===== src/rtl/ov7670_init_seq_if.sv =====
// ov7670_init_seq_if
//   SCCB writer handshake bundle between the init sequencer and the
//   byte-serialising SCCB writer.
//
//   Handshake: the master raises `en` only while `ready` is high and holds it
//   until it observes `busy`; the slave signals the transaction with `busy`
//   and reports the outcome on `ack` (high near the end of `busy`, or up to
//   two cycles after `busy` falls). `addr`/`data` stay stable while the
//   write is outstanding.
//
//   addr  : register address (master -> slave)
//   data  : register data    (master -> slave)
//   en    : write request    (master -> slave)
//   ready : writer idle and inter-write gap expired (slave -> master)
//   busy  : transaction in progress (slave -> master)
//   ack   : acknowledge indication  (slave -> master)
interface ov7670_init_seq_if;
    logic [7:0] addr;
    logic [7:0] data;
    logic       en;
    logic       ready;
    logic       busy;
    logic       ack;

    modport master (output addr, output data, output en,
                    input  ready, input busy, input ack);
    modport slave  (input  addr, input data, input en,
                    output ready, output busy, output ack);
endinterface


===== src/rtl/ov7670_init_seq.sv =====
// ov7670_init_seq
//   Walks a register table of {reg_addr, reg_data} entries and issues one
//   SCCB write per entry, with retries on NACK, inline delay entries and
//   done/error reporting. Starts automatically after reset; `start` restarts
//   it from DONE, ERROR or IDLE.
//
//   clk_800KHz  : clock, rising edge
//   rst_n       : asynchronous active-low reset
//   start       : restart pulse
//   rom_addr    : table index
//   rom_data    : table entry, 16'hFFFF = end, 16'hFFF0 = delay
//   sccb        : SCCB writer handshake (master side)
//   busy        : sequence in progress
//   done        : table written successfully (level)
//   error       : an entry failed (level)
//   err_index   : index of the failing entry
//   write_count : successful writes in the current sequence
//   dbg_state   : current FSM state
module ov7670_init_seq #(
    parameter int ROM_AW       = 8,
    parameter int RESET_WAIT   = 800,
    parameter int DELAY_CYCLES = 8000,
    parameter int MAX_RETRY    = 3,
    parameter int EN_TIMEOUT   = 64
) (
    input  logic                clk_800KHz,
    input  logic                rst_n,
    input  logic                start,
    output logic [ROM_AW-1:0]   rom_addr,
    input  logic [15:0]         rom_data,
    ov7670_init_seq_if.master   sccb,
    output logic                busy,
    output logic                done,
    output logic                error,
    output logic [ROM_AW-1:0]   err_index,
    output logic [ROM_AW:0]     write_count,
    output logic [3:0]          dbg_state
);
    localparam int CNT_MAX0 = (RESET_WAIT > DELAY_CYCLES) ? RESET_WAIT : DELAY_CYCLES;
    localparam int CNT_MAX  = (CNT_MAX0 > EN_TIMEOUT) ? CNT_MAX0 : EN_TIMEOUT;
    localparam int CNT_W    = $clog2(CNT_MAX + 1);
    localparam int RTY_W    = $clog2(MAX_RETRY + 2);
    localparam int LAST_IDX = (2 ** ROM_AW) - 1;

    localparam logic [3:0] S_IDLE       = 4'd0;
    localparam logic [3:0] S_RESET_WAIT = 4'd1;
    localparam logic [3:0] S_FETCH      = 4'd2;
    localparam logic [3:0] S_ISSUE      = 4'd3;
    localparam logic [3:0] S_WAIT_BUSY  = 4'd4;
    localparam logic [3:0] S_WAIT_DONE  = 4'd5;
    localparam logic [3:0] S_CHECK      = 4'd6;
    localparam logic [3:0] S_DELAY      = 4'd7;
    localparam logic [3:0] S_DONE       = 4'd8;
    localparam logic [3:0] S_ERROR      = 4'd9;

    logic [3:0]        state_q, state_d;
    logic [CNT_W-1:0]  cnt_q, cnt_d;
    logic [ROM_AW-1:0] idx_q, idx_d;
    logic [ROM_AW:0]   wc_q, wc_d;
    logic [ROM_AW-1:0] err_idx_q, err_idx_d;
    logic [RTY_W-1:0]  retry_q, retry_d;
    logic [7:0]        addr_q, addr_d;
    logic [7:0]        data_q, data_d;
    logic              en_q, en_d;
    logic              ack_seen_q, ack_seen_d;

    // Two-flop synchronisers; index 1 is the synchronised value.
    logic [1:0] ready_sync_q, busy_sync_q, ack_sync_q;
    logic       ready_s, busy_s, ack_s;

    assign ready_s = ready_sync_q[1];
    assign busy_s  = busy_sync_q[1];
    assign ack_s   = ack_sync_q[1];

    always_comb begin
        state_d    = state_q;
        cnt_d      = cnt_q;
        idx_d      = idx_q;
        wc_d       = wc_q;
        err_idx_d  = err_idx_q;
        retry_d    = retry_q;
        addr_d     = addr_q;
        data_d     = data_q;
        en_d       = en_q;
        ack_seen_d = ack_seen_q;

        case (state_q)
            S_IDLE, S_DONE, S_ERROR: begin
                if (start) begin
                    state_d   = S_RESET_WAIT;
                    cnt_d     = CNT_W'(RESET_WAIT);
                    idx_d     = '0;
                    wc_d      = '0;
                    err_idx_d = '0;
                    retry_d   = '0;
                end
            end
            S_RESET_WAIT: begin
                if (cnt_q == '0) state_d = S_FETCH;
                else             cnt_d   = cnt_q - 1'b1;
            end
            S_FETCH: begin
                // The last table slot is an implicit end marker.
                if (rom_data == 16'hFFFF || idx_q == ROM_AW'(LAST_IDX)) begin
                    state_d = S_DONE;
                end else if (rom_data == 16'hFFF0) begin
                    state_d = S_DELAY;
                    cnt_d   = CNT_W'(DELAY_CYCLES);
                end else begin
                    addr_d  = rom_data[15:8];
                    data_d  = rom_data[7:0];
                    state_d = S_ISSUE;
                end
            end
            S_ISSUE: begin
                if (ready_s) begin
                    en_d       = 1'b1;
                    ack_seen_d = 1'b0;
                    cnt_d      = '0;
                    state_d    = S_WAIT_BUSY;
                end
            end
            S_WAIT_BUSY: begin
                // cnt_q != 0 keeps en high for at least two cycles even if a
                // stale busy is still in the synchroniser.
                if (busy_s && cnt_q != '0) begin
                    en_d    = 1'b0;
                    cnt_d   = '0;
                    state_d = S_WAIT_DONE;
                end else if (cnt_q == CNT_W'(EN_TIMEOUT - 1)) begin
                    en_d    = 1'b0;
                    state_d = S_CHECK;
                end else begin
                    cnt_d = cnt_q + 1'b1;
                end
            end
            S_WAIT_DONE: begin
                // Every cycle here is either busy or within two cycles after
                // busy fell, so any ack seen counts.
                if (ack_s) ack_seen_d = 1'b1;
                if (busy_s)              cnt_d   = '0;
                else if (cnt_q == 1)     state_d = S_CHECK;
                else                     cnt_d   = cnt_q + 1'b1;
            end
            S_CHECK: begin
                if (ack_seen_q) begin
                    wc_d    = wc_q + 1'b1;
                    idx_d   = idx_q + 1'b1;
                    retry_d = '0;
                    state_d = S_FETCH;
                end else if (retry_q < RTY_W'(MAX_RETRY)) begin
                    retry_d = retry_q + 1'b1;
                    state_d = S_ISSUE;
                end else begin
                    err_idx_d = idx_q;
                    state_d   = S_ERROR;
                end
            end
            S_DELAY: begin
                if (cnt_q == '0) begin
                    idx_d   = idx_q + 1'b1;
                    state_d = S_FETCH;
                end else begin
                    cnt_d = cnt_q - 1'b1;
                end
            end
            default: begin
                state_d = S_RESET_WAIT;
                cnt_d   = CNT_W'(RESET_WAIT);
                en_d    = 1'b0;
            end
        endcase
    end

    always_ff @(posedge clk_800KHz or negedge rst_n) begin
        if (!rst_n) begin
            state_q      <= S_RESET_WAIT;
            cnt_q        <= CNT_W'(RESET_WAIT);
            idx_q        <= '0;
            wc_q         <= '0;
            err_idx_q    <= '0;
            retry_q      <= '0;
            addr_q       <= '0;
            data_q       <= '0;
            en_q         <= 1'b0;
            ack_seen_q   <= 1'b0;
            ready_sync_q <= '0;
            busy_sync_q  <= '0;
            ack_sync_q   <= '0;
        end else begin
            state_q      <= state_d;
            cnt_q        <= cnt_d;
            idx_q        <= idx_d;
            wc_q         <= wc_d;
            err_idx_q    <= err_idx_d;
            retry_q      <= retry_d;
            addr_q       <= addr_d;
            data_q       <= data_d;
            en_q         <= en_d;
            ack_seen_q   <= ack_seen_d;
            ready_sync_q <= {ready_sync_q[0], sccb.ready};
            busy_sync_q  <= {busy_sync_q[0], sccb.busy};
            ack_sync_q   <= {ack_sync_q[0], sccb.ack};
        end
    end

    assign rom_addr    = idx_q;
    assign sccb.addr   = addr_q;
    assign sccb.data   = data_q;
    assign sccb.en     = en_q;
    assign busy        = !(state_q == S_IDLE || state_q == S_DONE || state_q == S_ERROR);
    assign done        = (state_q == S_DONE);
    assign error       = (state_q == S_ERROR);
    assign err_index   = err_idx_q;
    assign write_count = wc_q;
    assign dbg_state   = state_q;
endmodule


===== src/flat_wrapper.sv =====
// flat-port wrapper written by rule: the top's interface ports become plain ports
module ov7670_init_seq_flat 
#(
    parameter int ROM_AW       = 8,
    parameter int RESET_WAIT   = 800,
    parameter int DELAY_CYCLES = 8000,
    parameter int MAX_RETRY    = 3,
    parameter int EN_TIMEOUT   = 64
)
  (clk_800KHz, rst_n, start, rom_addr, rom_data, busy, done, error, err_index, write_count, dbg_state, sccb_addr, sccb_data, sccb_en, sccb_ready, sccb_busy, sccb_ack);
  ov7670_init_seq_if sccb_i ();
  input  logic clk_800KHz;
  input  logic rst_n;
  input  logic start;
  output logic [ROM_AW-1:0] rom_addr;
  input  logic [15:0] rom_data;
  output logic busy;
  output logic done;
  output logic error;
  output logic [ROM_AW-1:0] err_index;
  output logic [ROM_AW:0] write_count;
  output logic [3:0] dbg_state;
  output wire logic [$bits(sccb_i.addr)-1:0] sccb_addr;
  output wire logic [$bits(sccb_i.data)-1:0] sccb_data;
  output wire logic [$bits(sccb_i.en)-1:0] sccb_en;
  input wire logic [$bits(sccb_i.ready)-1:0] sccb_ready;
  input wire logic [$bits(sccb_i.busy)-1:0] sccb_busy;
  input wire logic [$bits(sccb_i.ack)-1:0] sccb_ack;
  assign sccb_addr = sccb_i.addr;
  assign sccb_data = sccb_i.data;
  assign sccb_en = sccb_i.en;
  assign sccb_i.ready = sccb_ready;
  assign sccb_i.busy = sccb_busy;
  assign sccb_i.ack = sccb_ack;
  ov7670_init_seq #(.ROM_AW(ROM_AW), .RESET_WAIT(RESET_WAIT), .DELAY_CYCLES(DELAY_CYCLES), .MAX_RETRY(MAX_RETRY), .EN_TIMEOUT(EN_TIMEOUT)) u_core (.clk_800KHz(clk_800KHz), .rst_n(rst_n), .start(start), .rom_addr(rom_addr), .rom_data(rom_data), .sccb(sccb_i), .busy(busy), .done(done), .error(error), .err_index(err_index), .write_count(write_count), .dbg_state(dbg_state));
endmodule

===== config.mk =====
export PLATFORM = ihp-sg13g2
export DESIGN_NAME = ov7670_init_seq_flat
export DESIGN_NICKNAME = d
export VERILOG_FILES = /design/src/rtl/ov7670_init_seq_if.sv /design/src/rtl/ov7670_init_seq.sv /design/src/flat_wrapper.sv
export SDC_FILE = /design/constraint.sdc
export NUM_CORES = 1
export LEC_CHECK = 0
export BUFFER_PORTS_ARGS = -buffer_cell sg13g2_buf_2
export CORE_UTILIZATION = 55
export CTS_CLUSTER_DIAMETER = 60
export CTS_CLUSTER_SIZE = 6
export DETAILED_ROUTE_END_ITERATION = 12
export PLACE_DENSITY = 0.79
export SYNTH_ARGS = -nofsm -noshare
export SYNTH_HDL_FRONTEND = slang
export SYNTH_SLANG_ARGS = --single-unit

===== constraint.sdc =====
create_clock -name clk_800KHz -period 2.8 [get_ports clk_800KHz]
set_clock_uncertainty 0.2 [all_clocks]
set_input_delay 0.14 -clock clk_800KHz [delete_from_list [all_inputs] [get_ports clk_800KHz]]
set_output_delay 0.14 -clock clk_800KHz [all_outputs]
set_load 0.02 [all_outputs]

# == Yosys cells after proc, flatten, opt, wreduce, memory -nomap -nowiden ==
# Index checks and enable logic that the tools add are counted.
# classes
n_addsub,5
magnitude_cmp,1
eq_ne,31
mux,43
bitwise,4
n_reduce_logical,23
# ops
operator,count
$mux W13,9
$pmux W13 S7,1
$mux W4,10
$mux W8,5
$eq A16 B16 Y1 const B,2
$pmux W4 S7,1
$pmux W8 S3,1
$mux W9,2
$pmux W9 S2,1
$eq A4 B3 Y1 const B,4
$pmux W8 S2,1
$reduce_and A3 Y1,5
$ne A2 B1 Y1 const B,7
$add A13 B1 Y13 const B,1
$eq A13 B1 Y1 const B,1
$eq A13 B6 Y1 const B,1
$logic_not A13 Y1,1
$reduce_bool A13 Y1,1
$sub A13 B1 Y13 const B,1
$mux W3,4
$ne A2 B2 Y1 const B,6
$add A9 B1 Y9 const B,1
$add A8 B1 Y8 const B,1
$eq A4 B2 Y1 const B,2
other kinds (24),38
# word_totals
reg_bits,69
input_bits,22
output_inout_bits,49
wordCells,120

# == Longest topological paths before layout ==
# Gate-level depths: netlist (run 1).
# logic_depth
depth_word,4
depth_mapped,10
ltp_nobuf,6

# == Worst setup path before layout (run 1) ==
# Ideal clock, no wire load.
# synth_path
kind,flip-flop to flip-flop
startpoint,reg u_core.state_q[1] (netlist: u_core.dbg_state[1])
endpoint,reg u_core.addr_q[4] (netlist: u_core.sccb.addr[4])
arrival_time_ns,1.363
required_ns,2.478
slack_ns,1.115
stages_incl_launch_ff,10
path_buffers,4
synth_period_minus_slack_ns,1.685
path_cell_list,dfrbpq_1 -> buf_4 -> nor2b_1 -> and3_1 -> buf_4 -> nand3b_1 -> nor2_1 -> buf_2 -> buf_4 -> mux2_1
# synth_between
elab_chain_len,2
# synth_lines
item,line,text
"start, declared",ov7670_init_seq.sv:56,"logic [3:0] state_q, state_d;"
"start signal, assigned",ov7670_init_seq.sv:191,state_q <= state_d;
$eq A4 B2 Y1,ov7670_init_seq.sv:87,case (state_q)
$reduce_and A3 Y1 (no source line),n/a,
"end signal, assigned",ov7670_init_seq.sv:197,addr_q <= addr_d;
"end, declared",ov7670_init_seq.sv:62,"logic [7:0] addr_q, addr_d;"
# No other way between the ends.
# A chain may end at the register's enable or synchronous reset.

# == Worst setup path in the final report (run 1) ==
# layout_path
startpoint,in rom_data[10]
endpoint,reg u_core.cnt_q[5]
# layout_between
elab_chain_len,4
# layout_lines
item,line,text
"start, declared",flat_wrapper.sv:16,input logic [15:0] rom_data;
$eq A16 B16 Y1,ov7670_init_seq.sv:104,if (rom_data == 16'hFFFF || idx_q == ROM_AW'(LAST_IDX)) begin
$logic_or A1 B1 Y1,ov7670_init_seq.sv:104,
$ne A2 B2 Y1 (no source line),n/a,
$reduce_and A8 Y1 (no source line) *,n/a,
"end signal, assigned",ov7670_init_seq.sv:178,cnt_q <= CNT_W'(RESET_WAIT);
"end signal, assigned",ov7670_init_seq.sv:192,cnt_q <= cnt_d;
"end, declared",ov7670_init_seq.sv:57,"logic [CNT_W-1:0] cnt_q, cnt_d;"
# Mark *: on every way between the ends. The rest lies on a longest branch, timed or not.

==> results.md, run 1 <==
- The run finished, with violations left.
- The final reports fail on fanout limit.
- The register area share after synthesis is 44.4%.
- The floorplan step defined a core boundary enclosing 0.0133 mm^2.
- The standard cell with the maximum stage delay on the critical path is dlygate4sd3_1.
- The critical path goes through dlygate4sd3_1, buf_2, nand4_1, nor4_1, nand2_1, a221oi_1, buf_1, buf_1, and2_1, a22oi_1.
- The worst register-to-register path has a depth of 10.
- In this run the register-to-register setup slack is 0.63 ns.
- The most common cell type on the critical path is buf_1.
- The analysis attributes to net switching a power of 323 uW.
- The worst min-delay path category is in -> reg.
- For this run, the total global-route usage over all layers was measured as 10.1%.
- The hold violation total from the final report was 0.
- The cell at the root of the clock tree is buf_4.
- The post-cts repair resize count is 0.
- The total via count after detailed routing is 4144.
- Buffers inserted during clock tree synthesis total 17.
- The biggest fanout along the worst timing path is 7.
- The number of antenna diodes in the final layout is 0.
- Entering global routing, the biggest net connects 17 pins.
- The first detailed-routing pass took 5 iterations.
- Of the total power, registers draw 62.4%.
- The library cells used most frequently in the layout, excluding fill and tap cells, are buf_2, dfrbpq_1, o21ai_1, buf_1, inv_1.
- In this run the mean area of a mapped cell was 15.8 um^2.
- The horizontal extent of the die is 153 um.
- The worst register-to-register path ends at u_core.cnt_q[5]$_DFFE_PN1P_.
- The number of antenna violations at the first check in global routing came to 0.
- TritonCTS built the clock tree.
- The switching share of power is 15.3%.
- The wire length of the first global-routing pass is 27200 um.
- Compared with the post-synthesis result, the final layout area differs by 17.2%.
- In this design, the stage delay of the slowest critical-path cell is 0.37 ns.
- VDD sags by at most 2880 uV.
- Counting tap cells, the placed design contains a total of 555 instances.
- The detailed-route DRC error count is 0.
- The worst hold path begins at start.
- The count of distinct cell types in the synthesized netlist is 34.
- For this run, the number of Yosys warnings is 1.
- The routed design uses 992 um of Metal4 wire.
- CTS saw 69 sinks.
- The placed cell area is 0.00810 mm^2.
- The floorplan step defined a die boundary enclosing 0.0233 mm^2.
- The final standard cell area without fillers is 0.00893 mm^2.
- The achievable clock frequency is 432 MHz.
- For this design the top-level I/O count stands at 71.
- At the pin with the least slew margin, the transition time is 0.468 ns.
- The worst slack on hold paths is 0.0209 ns.
- In this run the tool buffered the top-level ports with 70 buffer cells.
- The synthesized netlist devotes 15.0% of its cell area to compound gates.
- Using the TritonRoute via totals, the vias-per-cell ratio works out to 6.84.
- The effective utilization at floorplan is 57.3%.
- The terminating pin of the worst hold path is u_core.retry_q[2]$_DFFE_PN0P_.
- In this run, synthesis produced a sequential element count of 69.
- The setup total negative slack is 0 ns.
- In this run the static leakage power is 330 nW.
- The internal power of the cells totals 1.78 mW.
- Combinational logic is responsible for 2.5% of the overall power.
- The startpoint type of the worst setup path is an input port.
- The portion of synthesized area spent on multiplexers is 6.48%.
- The arrival time reported for the critical path endpoint is 2.32 ns.
- The height of the chip is 153 um.
- The number of max-fanout violations in the final report is 1.
- Signal routing reaches up to Metal5.
- Setup repair after global routing left no endpoint under its margin.
- Summing the areas of all xor and xnor instances in the mapped netlist gives 0.572% of the synthesized area.
- The combinational family with the most area after synthesis is simple AND/OR/NAND/NOR gates.
- For the worst setup path, the data required time is 2.81 ns.
- The worst setup path is of the in -> reg kind.
- CTS built an H-tree with a depth of 4.
- Summed over all nets, wire length on Metal3 after detailed routing comes to 7280 um.
- The type of destination of the critical path is a register.
- The utilization after layout is 67.2%.
- The share of the clock period used by the worst path is 82.7%.
- The number of global-route vias before repair is 4038.
- Dividing the detail-routed wire length by the instance count gives 28.3 um.
- The total detailed-routing wirelength is 17200 um.
- The number of buffers on the longest clock path is 2.
- The cell count of the worst hold path is 4.
- For this block, the initial DRC count from the detailed router was 317.
- After Yosys synthesis, and, or, nand and nor cells account for 25.6% of the synthesized area.
- The worst pin sits at a relative slew slack of 81.3%.
- The latest clock arrival within the worst-skew pair is 0.33 ns.
- The max-capacitance violation count is 0.
- The detail route stage leaves a number of antenna-violating nets equal to 0.
- The power density of the placed cells is 236 mW/mm^2.
- The minimum period implied by the final worst setup slack is 2.32 ns.
- The summed instance area of the synthesized netlist is 0.00762 mm^2.
- Leaving out fill and tap cells, the most frequent cell in the layout is buf_2.
- The part of the power in the clock network is 35.1%.
- Setup violations remaining at the end of the flow were counted as 0.
- The flow inserted 0 tap cells.
- The startpoint identified for the worst register-to-register timing path is u_core.dbg_state[3]$_DFFE_PN0P_.
- The global-route congestion overflow total is 0.
- In the synthesized netlist, the number of instances is 483.
- The post-layout net count is 619.
- After legalization and detailed placement, the total HPWL measured 12100 um.
- At the end of routability-driven placement, the weighted congestion stood at 0.553.
- The fraction of layout instances using a drive strength above 1 is 15.7%.
- The number of max-slew violations in the final report is 0.
- The number of standard-cell rows in the floorplan is 30.
- Clock-pin slew was measured on the worst setup and hold paths at 0.04 ns.
- The number of standard cells in the final layout excluding fillers is 606.
- Synthesis produced a netlist with a net count of 505.
- The wire length on Metal2 is 8860 um.
==> power by group through the flow <==
stage | registers [mW] | clock network [mW] | logic, mW
final | 1.31 | 0.740 | 0.0531
after global routing | 1.31 | 0.793 | 0.0573
after CTS | 1.31 | 0.737 | 0.0508
after detailed placement | 1.33 | 0 | 0.0313
after global placement | 1.33 | 0 | 0.0301
after floorplan | 1.33 | 0 | 0.00325
==> sequential cells by signal, indices dropped and copies added, names as in the netlist, 3 cells and up <==
name and flops:
u_core.cnt_q 13, u_core.write_count 9, u_core.err_index 8, u_core.rom_addr 8, u_core.sccb.addr 8, u_core.sccb.data 8
u_core.dbg_state 4, u_core.retry_q 3
==> metrics by stage <==
step / setup WS (ns) / power, mW
final: 0.484 / 2.11
after floorplan: 1.11 / 1.33
after global routing: 0.338 / 2.16
after CTS: 0.585 / 2.10
after detailed placement: 0.606 / 1.36
after global placement: 0.713 / 1.36
==> critical path: cells and delay by family <==
kind,cells,cell delay [ns]
and+or+nand+nor,4,0.92
buffers and inverters,4,0.84
AOI/OAI and AO/OA,2,0.43
==> cell usage after synthesis, drive strengths merged <==
library cell	instances	area share, %
and4	3	0.57
nand2	26	2.5
xnor2	3	0.57
o21ai	43	5.1
nor2b	14	1.7
and3	6	1.0
nand2b	15	1.9
a221oi	8	1.5
nor2	39	3.8
nor3	17	2.0
buf	41	6.1
and2	10	1.2
a22oi	12	1.7
nand4	11	1.6
mux4	2	1.0
inv	27	1.9
nand3b	9	1.5
a21o	16	2.7
mux2	23	5.5
nor4	11	1.7
dfrbpq	69	44
or2	10	1.2
or4	5	0.95
a21oi	33	3.9
or3	6	1.0
nand3	24	2.9
==> cell families (layout without fill, tap and decap cells) <==
group | count (synthesis) | count (layout)
buf+inv | 68 | 191
compound gates | 112 | 112
simple gates | 206 | 206
flops | 69 | 69
mux | 25 | 25
xor+xnor | 3 | 3
==> how the worst max path moves through the flow <==
| stage | slack [ns] | cells past startpoint | end | start |
|---|---|---|---|---|
| CTS | 0.58 | 10 | u_core.cnt_q[5]$_DFFE_PN1P_ | rom_data[6] |
| floorplan | 1.11 | 9 | u_core.sccb.addr[4]$_DFFE_PN0P_ | u_core.dbg_state[1]$_DFFE_PN0P_ |
| global route | 0.34 | 10 | u_core.cnt_q[5]$_DFFE_PN1P_ | rom_data[10] |
| detailed placement | 0.61 | 9 | u_core.cnt_q[5]$_DFFE_PN1P_ | rom_data[6] |
| global placement | 0.71 | 9 | u_core.cnt_q[5]$_DFFE_PN1P_ | rom_data[6] |
| finish | 0.48 | 10 | u_core.cnt_q[5]$_DFFE_PN1P_ | rom_data[10] |
==> routing by layer <==
layer | up-vias | track usage (%)
Metal3 | 192 | 14.9
Metal2 | 1953 | 26.9
Metal4 | 4 | 0.275
Metal1 | 1995 | -
Metal5 | - | 0
==> layout make-up <==
type / instances / area (um^2)
Sequential cell: 69 / 3380
Inverter: 27 / 147
Multi-Input combinational cell: 346 / 3620
Timing Repair Buffer: 136 / 1320
Clock buffer: 17 / 392
Fill cell: 632 / 4360
Clock inverter: 11 / 59.9
==> repair_timing <==
action | CTS | global route
endpoints found under the hold margin | 27 | 0
hold buffers | 23 | 0
setup buffers | 0 | 0
Power figures use the tool's default switching activity.
==> run 2: changes to the inputs <==
Settings changed: ABC_AREA set to 1, PLACE_DENSITY 0.79 to 0.8.
Clock period 2.8 ns to 2.4 ns, I/O delays scaled along.
==> run 2 against run 1 <==
The run still ends with fanout limit unresolved. Combinational power up 19%. Non-clock buffer count down 21. Cell area down 8.5%. Sequential power up 15%. First-iteration DRC count down 12%. Setup slack worse by 0.041 ns. Via count down 17%. Clock-buffer cell count unchanged. Total power up 15%. Critical path depth unchanged. Critical path type is now reg -> reg. Largest power group unchanged.
==> results.md, run 2 <==
- Setup repair after global routing left no endpoint under its margin.
- By area the synthesized netlist is led by dfrbpq_1, nand2_1, o21ai_1, a21oi_1, nor2_1.
- The category of the critical setup timing path is reg -> reg.
- The number of buffers on the longest clock path is 2 (unchanged).
- The summed instance area of the synthesized netlist is 0.00665 mm^2 (-13%).
- The average wire per standard cell is 24.4 um (-14%).
- The number of global-route vias before repair is 3469 (-14%).
- The area of the die is 0.0210 mm^2 (-9.8%).
- The total detailed-routing wirelength is 13900 um (-19%).
- The number of top-level pins was 71 (unchanged).
- Relative to the synthesized area, the layout overhead comes to 22.7%.
- The effective utilization at floorplan is 57.4% (+0.10 points).
- The global-route congestion overflow total is 0 (unchanged).
- The largest net degree at the start of global routing is 17 (unchanged).
- The number of max-fanout violations in the final report is 1 (unchanged).
- The register bit total from synthesis is 69 (unchanged).
- The count of endpoints failing setup in the final report was 0 (unchanged).
- The leakage power of the design is 273 nW (-18%).
- The tapcell count is 0 (unchanged).
- The number of buffers created by CTS is 17 (unchanged).
- The number of flip-flops under the largest register name is 13 (unchanged).
- The arrival time reported for the critical path endpoint is 1.96 ns (-0.36 ns).
- The register with the most flip-flops in the final layout is u_core.cnt_q.
- After layout, the minimum clock period comes to 1.96 ns.
- The synthesized design spends more area on one cell type than any other, namely dfrbpq_1.
- The gate count of the mapped netlist is 434 (-10%).
- The count of distinct cell types in the synthesized netlist is 33 (-2.9%).
- The synthesized netlist net count is 456 (-9.7%).
- The max-capacitance violation count is 0 (unchanged).
- The antenna diode count is 0 (unchanged).
- The predominant post-synthesis flop cell is dfrbpq_1.
- The number of buffer cells added on primary ports was 70 (unchanged).
- The aggregate global-route resource usage is 9.13% (-1.0 points).
- The height of the chip came to 145 um (-5.0%).
- The post-cts repair resize count is 0 (unchanged).
- The area taken by flip-flops and latches is 0.00338 mm^2 (unchanged).
- STA classifies the critical path startpoint as a register.
- The warning count from the yosys run is 1 (unchanged).
- The worst supply voltage drop on vdd is 10200 uV (+260%).
- The multi-input logic area is 0.00275 mm^2 (-24%).
- The checks that failed: fanout limit.
- In the layout the commonest cells are buf_2, dfrbpq_1, inv_1, nand2_1, nor2_1.
- The clock slew seen by the registers of the worst setup and hold paths came to 0.04 ns (about the same).
- The DRC violation total after the first TritonRoute iteration is 280 (-12%).
- The power density of the placed cells is 297 mW/mm^2 (+26%).
- The biggest fanout along the worst timing path was 8 (+1).
- The detailed-routing iteration count for the pre-antenna-repair pass is 4 (-1).
- The library cell used most frequently in the layout, excluding fill and tap cells, is buf_2.
- The wire length on Metal2 is 7340 um (-17%).
- The share of the clock period used by the worst path is 81.5%.
- Ranked by instance count, the synthesized netlist is headed by dfrbpq_1, nand2_1, inv_1, nor2_1, o21ai_1.
- The most numerous cell in the Yosys netlist is dfrbpq_1.
- The routability congestion estimate is 0.569 (+2.8%).
- The clock tree from TritonCTS is done.
- The fraction of post-synthesis cell area in the top cell type by area was 50.8% (+6.4 points).
- The cell count of the worst hold path is 2 (-2).
- The fraction of layout instances using a drive strength above 1 is 23.5% (+7.8 points).
- The startpoint identified for the worst register-to-register timing path is u_core.cnt_q[9]$_DFFE_PN1P_.
- The worst setup slack after placement is 0.494 ns (-0.111 ns).
- The slew of the pin with the lowest slew margin came to 0.266 ns (-0.202 ns).
- The flop-to-flop setup slack is 0.44 ns (-0.19 ns).
- The depth of the most critical reg-to-reg path is 10 (unchanged).
- The path with the worst hold slack has its endpoint at u_core.ack_sync_q[0]$_DFF_PN0_.
- The number of antenna violations at the first check in global routing is 0 (unchanged).
- The path class of the tightest hold or removal check is in -> reg.
- The hold buffer count at cts came to 24 (+4.3%).
- The mean instance size in the synthesized netlist came to 15.3 um^2 (-2.8%).
- The total core area is 0.0116 mm^2 (-13%).
- STA classifies the critical path endpoint as a register.
- The total half-perimeter wirelength after legalization and detailed placement is 9920 um (-18%).
- The antenna violation net count after detailed routing is 0 (unchanged).
- The latest clock arrival within the worst-skew pair is 0.34 ns (about the same).
- The cell at the root of the clock tree is buf_4.
- The required time at the worst-slack endpoint came to 2.41 ns (-0.40 ns).
- The deepest level of the CTS H-tree is 4 (unchanged).
- The horizontal extent of the die is 145 um (-5.0%).
- The timing startpoint of the critical path is u_core.cnt_q[9]$_DFFE_PN1P_.
- Static timing analysis puts the maximum clock frequency at 511 MHz.
- The fill cell total of the finished layout is 523 (-17%).
- The post-layout net count came to 583 (-5.8%).
- The register area share after synthesis was 50.8% (+6.4 points).
- The number of buffers added for setup after CTS is 0 (unchanged).
- The endpoint of the lowest-slack register-to-register path is u_core.cnt_q[1]$_DFFE_PN0P_.
- The routed length on Metal4 is 700 um (-29%).
- The wire length of the first global-routing pass came to 21900 um (-20%).
- The utilization after layout came to 70.5% (+3.3 points).
- In this run the most critical hold path is launched from sccb_ack.
- The routed length on Metal3 came to 5850 um (-20%).
- The least setup slack across all paths after layout is 0.443 ns (-0.0406 ns).
- The number of max-slew violations in the final report is 0 (unchanged).
- The worst max-slew margin expressed relative to the limit is 89.4% (+8.1 points).
- The routed via count divided by cell count is 6.05 (-11%).
- The detailed-route DRC error count is 0 (unchanged).
- The run finished, with violations left.
- The number of standard-cell rows in the floorplan came to 28 (-6.7%).
- The count of clock tree sinks is 69 (unchanged).
- The total via count after detailed routing is 3450 (-17%).
- The hold violation total from the final report was 0 (unchanged).
- The setup total negative slack is 0 ns (unchanged).
==> run 2: logic make-up after synthesis <==
| group | share of synthesized area, % |
|---|---|
| xor+xnor | 1.09 |
| simple gates | 25.3 |
| buf+inv | 7.85 |
| mux | 2.18 |
| compound gates | 12.8 |
| flops | 50.8 |
==> run 2: through the flow <==
stage	instances	area [um^2]	hold WS (ns)	power, mW
global route	570	8170	0.0262	2.49
CTS	570	8170	0.0393	2.43
floorplan	434	6650	-0.0478	1.53
finish	570	8170	0.0473	2.43
global placement	518	7320	-0.0159	1.56
detailed placement	518	7320	-0.0152	1.57
==> run 2: how the worst max path moves through the flow <==
stage,endpoint,cells past startpoint,slack [ns]
after CTS,u_core.cnt_q[1]$_DFFE_PN0P_,10,0.48
final,u_core.cnt_q[1]$_DFFE_PN0P_,10,0.44
after global routing,u_core.cnt_q[1]$_DFFE_PN0P_,10,0.25
after global placement,u_core.sccb.addr[0]$_DFFE_PN0P_,11,0.57
after floorplan,u_core.write_count[8]$_DFFE_PN0P_,11,0.81
after detailed placement,u_core.cnt_q[1]$_DFFE_PN0P_,10,0.49
==> run 2: final cells by class <==
cell class                 count  share of cell area [%]
clock buffer                  17                    4.80
clock inverter                11                   0.733
inverter                      65                    4.95
timing repair buffer         115                    14.4
multi-input combinational    293                    33.7
sequential                    69                    41.4
==> run 2: critical path: stages (launching register included) <==
cell      delay [ns]
dfrbpq_1        0.26
nand4_1         0.18
nor2_1          0.18
nand2_2         0.13
a21oi_1         0.18
nand3_1         0.10
nand3_1         0.10
buf_1           0.19
buf_1           0.19
nand2_1         0.07
o21ai_1         0.04
==> run 2: power breakdown <==
group | total (mW) | internal, mW | switching [mW]
clock network | 0.852 | 0.516 | 0.336
logic | 0.0634 | 0.0340 | 0.0294
registers | 1.51 | 1.51 | 0.00180
==> run 2: layer usage <==
| metal | GRT usage (%) | up-vias | share of wire [%] |
|---|---|---|---|
| Metal3 | 13.5 | 121 | 42 |
| Metal1 | - | 1753 | - |
| Metal2 | 23.9 | 1569 | 53 |
| Metal4 | 0.436 | 7 | 5.0 |
| Metal5 | 0 | - | 0.13 |
==> run 3: changes to the inputs <==
Settings changed: CORE_UTILIZATION 55 to 51, PLACE_DENSITY 0.8 to 0.78.
Clock period 2.4 ns to 1.7 ns, I/O delays scaled along.
==> run 3 against run 2 <==
The run still ends with fanout limit unresolved. Clock power grew 41%. Total power is 41% higher. Setup slack got worse by 0.36 ns. Fmax is 21% higher. Cell count increased by 9.6%. Sequential power increased by 42%. First-iteration DRC count is 13% lower. Global-route usage shrank 0.33 points. Critical path depth grew 2. Sequential cell count unchanged. Cell area up 6.4%. Critical endpoint is now u_core.rom_addr[4]$_DFFE_PN0P_.
==> results.md, run 3 (synthesis gave the netlist of run 2 again) <==
- The biggest fanout along the worst timing path came to 6 (-2).
- The post-layout net count is 638 (+9.4%).
- The cell type group with the largest total delay on the critical path is simple AND/OR/NAND/NOR gates.
- The cell depth of the worst setup path is 12 (+2).
- The required time at the worst-slack endpoint is 1.70 ns (-0.71 ns).
- The routability congestion estimate came to 0.587 (+3.3%).
- The library cell used most frequently in the layout, excluding fill and tap cells, is buf_2.
- The checks that failed: fanout limit.
- The number of buffers on the longest clock path came to 2 (unchanged).
- The DRC violation total after the first TritonRoute iteration is 245 (-13%).
- The final standard cell area without fillers is 0.00869 mm^2 (+6.4%).
- The flop-to-flop setup slack is 0.08 ns (-0.36 ns).
- STA classifies the critical path endpoint as a register.
- The achievable clock frequency is 617 MHz (+21%).
- The clock tree from TritonCTS is done.
- The fraction of layout instances using a drive strength above 1 is 26.2% (+2.7 points).
- The count of endpoints failing setup in the final report is 0 (unchanged).
- The number of max-fanout violations in the final report came to 1 (unchanged).
- The total detailed-routing wirelength is 14000 um (+1.0%).
- In this run the critical register-to-register path is launched from u_core.dbg_state[3]$_DFFE_PN0P_.
- The count of clock tree sinks is 69 (unchanged).
- The height of the chip was 149 um (+2.9%).
- The antenna violation net count after detailed routing is 0 (unchanged).
- The total via count after detailed routing is 3537 (+2.5%).
- The number of flip-flops under the largest register name is 13 (unchanged).
- The number of global-route vias before repair is 3632 (+4.7%).
- The area of the die is 0.0223 mm^2 (+5.9%).
- The number of buffers created by CTS came to 17 (unchanged).
- The clock slew seen by the registers of the worst setup and hold paths is 0.03 ns (about the same).
- The antenna diode count is 0 (unchanged).
- The total core area came to 0.0125 mm^2 (+7.7%).
- The wire length of the first global-routing pass is 22300 um (+2.2%).
- The cell at the root of the clock tree is buf_4.
- The total half-perimeter wirelength after legalization and detailed placement is 10200 um (+2.6%).
- The number of antenna violations at the first check in global routing is 0 (unchanged).
- The horizontal extent of the die is 149 um (+2.9%).
- The run finished, with violations left.
- The worst max-slew margin expressed relative to the limit is 91.5% (+2.1 points).
- The detailed-route DRC error count is 0 (unchanged).
- The number of buffer cells added on primary ports is 70 (unchanged).
- The largest net degree at the start of global routing is 17 (unchanged).
- The utilization after layout is 69.7% (-0.80 points).
- The hold violation total from the final report is 0 (unchanged).
- Setup repair after global routing could not meet its margin everywhere.
- By startpoint and endpoint, the worst setup path is classified as reg -> reg.
- The worst setup path is launched from a register.
- The timing startpoint of the critical path is u_core.dbg_state[3]$_DFFE_PN0P_.
- The routed via count divided by cell count is 5.66 (-6.5%).
- The endpoint of the lowest-slack register-to-register path is u_core.rom_addr[4]$_DFFE_PN0P_.
- The minimum period implied by the final worst setup slack came to 1.62 ns (-0.336 ns).
- The effective utilization at floorplan was 53.4% (-4.1 points).
- The detailed-routing iteration count for the pre-antenna-repair pass is 4 (unchanged).
- Traced cell by cell, the critical path runs through nand2_1, o21ai_1, buf_1, inv_2, nor2_2, inv_4, a21oi_2, nand2_2, inv_4, nand2_2, or3_1, o21ai_1.
- The path class of the tightest hold or removal check is in -> reg.
- The number of buffers and inverters on the critical path came to 4 (+2).
- The placed cell area is 0.00762 mm^2 (+4.1%).
- The slowest stage of the critical path is the dfrbpq_1 cell.
- The max-capacitance violation count came to 0 (unchanged).
- Relative to the synthesized area, the layout overhead comes to 30.7%.
- The tapcell count is 0 (unchanged).
- The leakage power of the design is 299 nW (+9.7%).
- The global-route congestion overflow total came to 0 (unchanged).
- The delay of the slowest cell on the worst path is 0.25 ns (about the same).
- The arrival time reported for the critical path endpoint is 1.62 ns (-0.34 ns).
- The average wire per standard cell is 22.5 um (-7.9%).
- The aggregate global-route resource usage is 8.80% (-0.33 points).
- The critical path ends at u_core.rom_addr[4]$_DFFE_PN0P_.
- The slew of the pin with the lowest slew margin is 0.214 ns (-0.0515 ns).
- The share of the clock period used by the worst path is 95.4% (+14 points).
- The deepest level of the CTS H-tree is 4 (unchanged).
- The worst supply voltage drop on vdd is 11600 uV (+14%).
- The latest clock arrival within the worst-skew pair came to 0.33 ns (about the same).
- The cell count of the worst hold path is 2 (unchanged).
- The depth of the most critical reg-to-reg path is 12 (+2).
- The power density of the placed cells was 395 mW/mm^2 (+33%).
- Leaving out fill and tap cells, the most frequent cells in the layout are buf_2, dfrbpq_1, buf_1, inv_1, nand2_1.
- Counting flops per register, the top entry is u_core.cnt_q.
- The number of standard-cell rows in the floorplan is 29 (+3.6%).
- The number of top-level pins came to 71 (unchanged).
- The setup total negative slack is 0 ns (unchanged).
- The number of max-slew violations in the final report is 0 (unchanged).
run 3: changes by cell type in the layout (fill, tap and decap cells not counted), moves of 4 or more:
cell | previous run | this run
buf_1 | 21 | 62
dfrbpq_1 | 69 | 63
dfrbpq_2 | 0 | 6
buf_4 | 1 | 5
buf_2 | 70 | 78
run 3: through the flow:
| stage | hold WS (ns) | instances | power, mW | setup WS (ns) |
|---|---|---|---|---|
| 2_1_floorplan | -0.0828 | 434 | 2.16 | 0.108 |
| 4_1_cts | 0.0102 | 608 | 3.44 | 0.00804 |
| 3_5_place_dp | -0.0232 | 555 | 2.21 | -0.0500 |
| 5_1_grt | 0.00131 | 625 | 3.53 | -0.0392 |
| 6_report | 0.0287 | 625 | 3.43 | 0.0789 |
| 3_3_place_gp | -0.0232 | 555 | 2.21 | 0.0572 |
run 3: power by group:
part | total (mW) | switching, mW | internal (mW)
Combinational | 0.0922 | 0.0407 | 0.0514
Clock | 1.20 | 0.476 | 0.728
Sequential | 2.14 | 0.00224 | 2.14
Total | 3.43 | 0.518 | 2.91
run 3: area by class of cell:
| cell class | instances | area [um^2] |
|---|---|---|
| Clock buffer | 17 | 392 |
| Clock inverter | 11 | 59.9 |
| Fill cell | 588 | 3780 |
| Inverter | 65 | 408 |
| Multi-Input combinational cell | 293 | 2790 |
| Sequential cell | 69 | 3390 |
| Timing Repair Buffer | 170 | 1650 |
run 3: repair_timing:
item | 4_1_cts | 5_1_grt
setup endpoints to repair | 12 | 42
endpoints found under the hold margin | 41 | 1
setup buffers | 1 | 16
pin swaps | 1 | 9
hold buffers | 24 | 1
resized for setup | 0 | 22
run 3: worst min path at each step:
stage / from / end / slack [ns]
6_report: sccb_ready / u_core.ready_sync_q[0]$_DFF_PN0_ / 0.03
5_1_grt: sccb_ack / u_core.ack_sync_q[0]$_DFF_PN0_ / 0.001
4_1_cts: sccb_ready / u_core.ready_sync_q[0]$_DFF_PN0_ / 0.01
3_5_place_dp: sccb_ack / u_core.ack_sync_q[0]$_DFF_PN0_ / -0.02
3_3_place_gp: sccb_ack / u_core.ack_sync_q[0]$_DFF_PN0_ / -0.02
2_1_floorplan: sccb_ack / u_core.ack_sync_q[0]$_DFF_PN0_ / -0.08
run 3: per-layer routing:
metal / vias to the layer above / routed length (um) / GRT usage, % / part of all wire, %
Metal1: 1857 / - / - / -
Metal3: 116 / 6190 / 13.5 / 44
Metal4: 0 / 723 / 0.103 / 5.1
Metal5: - / 0 / 0 / 0
Metal2: 1564 / 7130 / 22.6 / 51
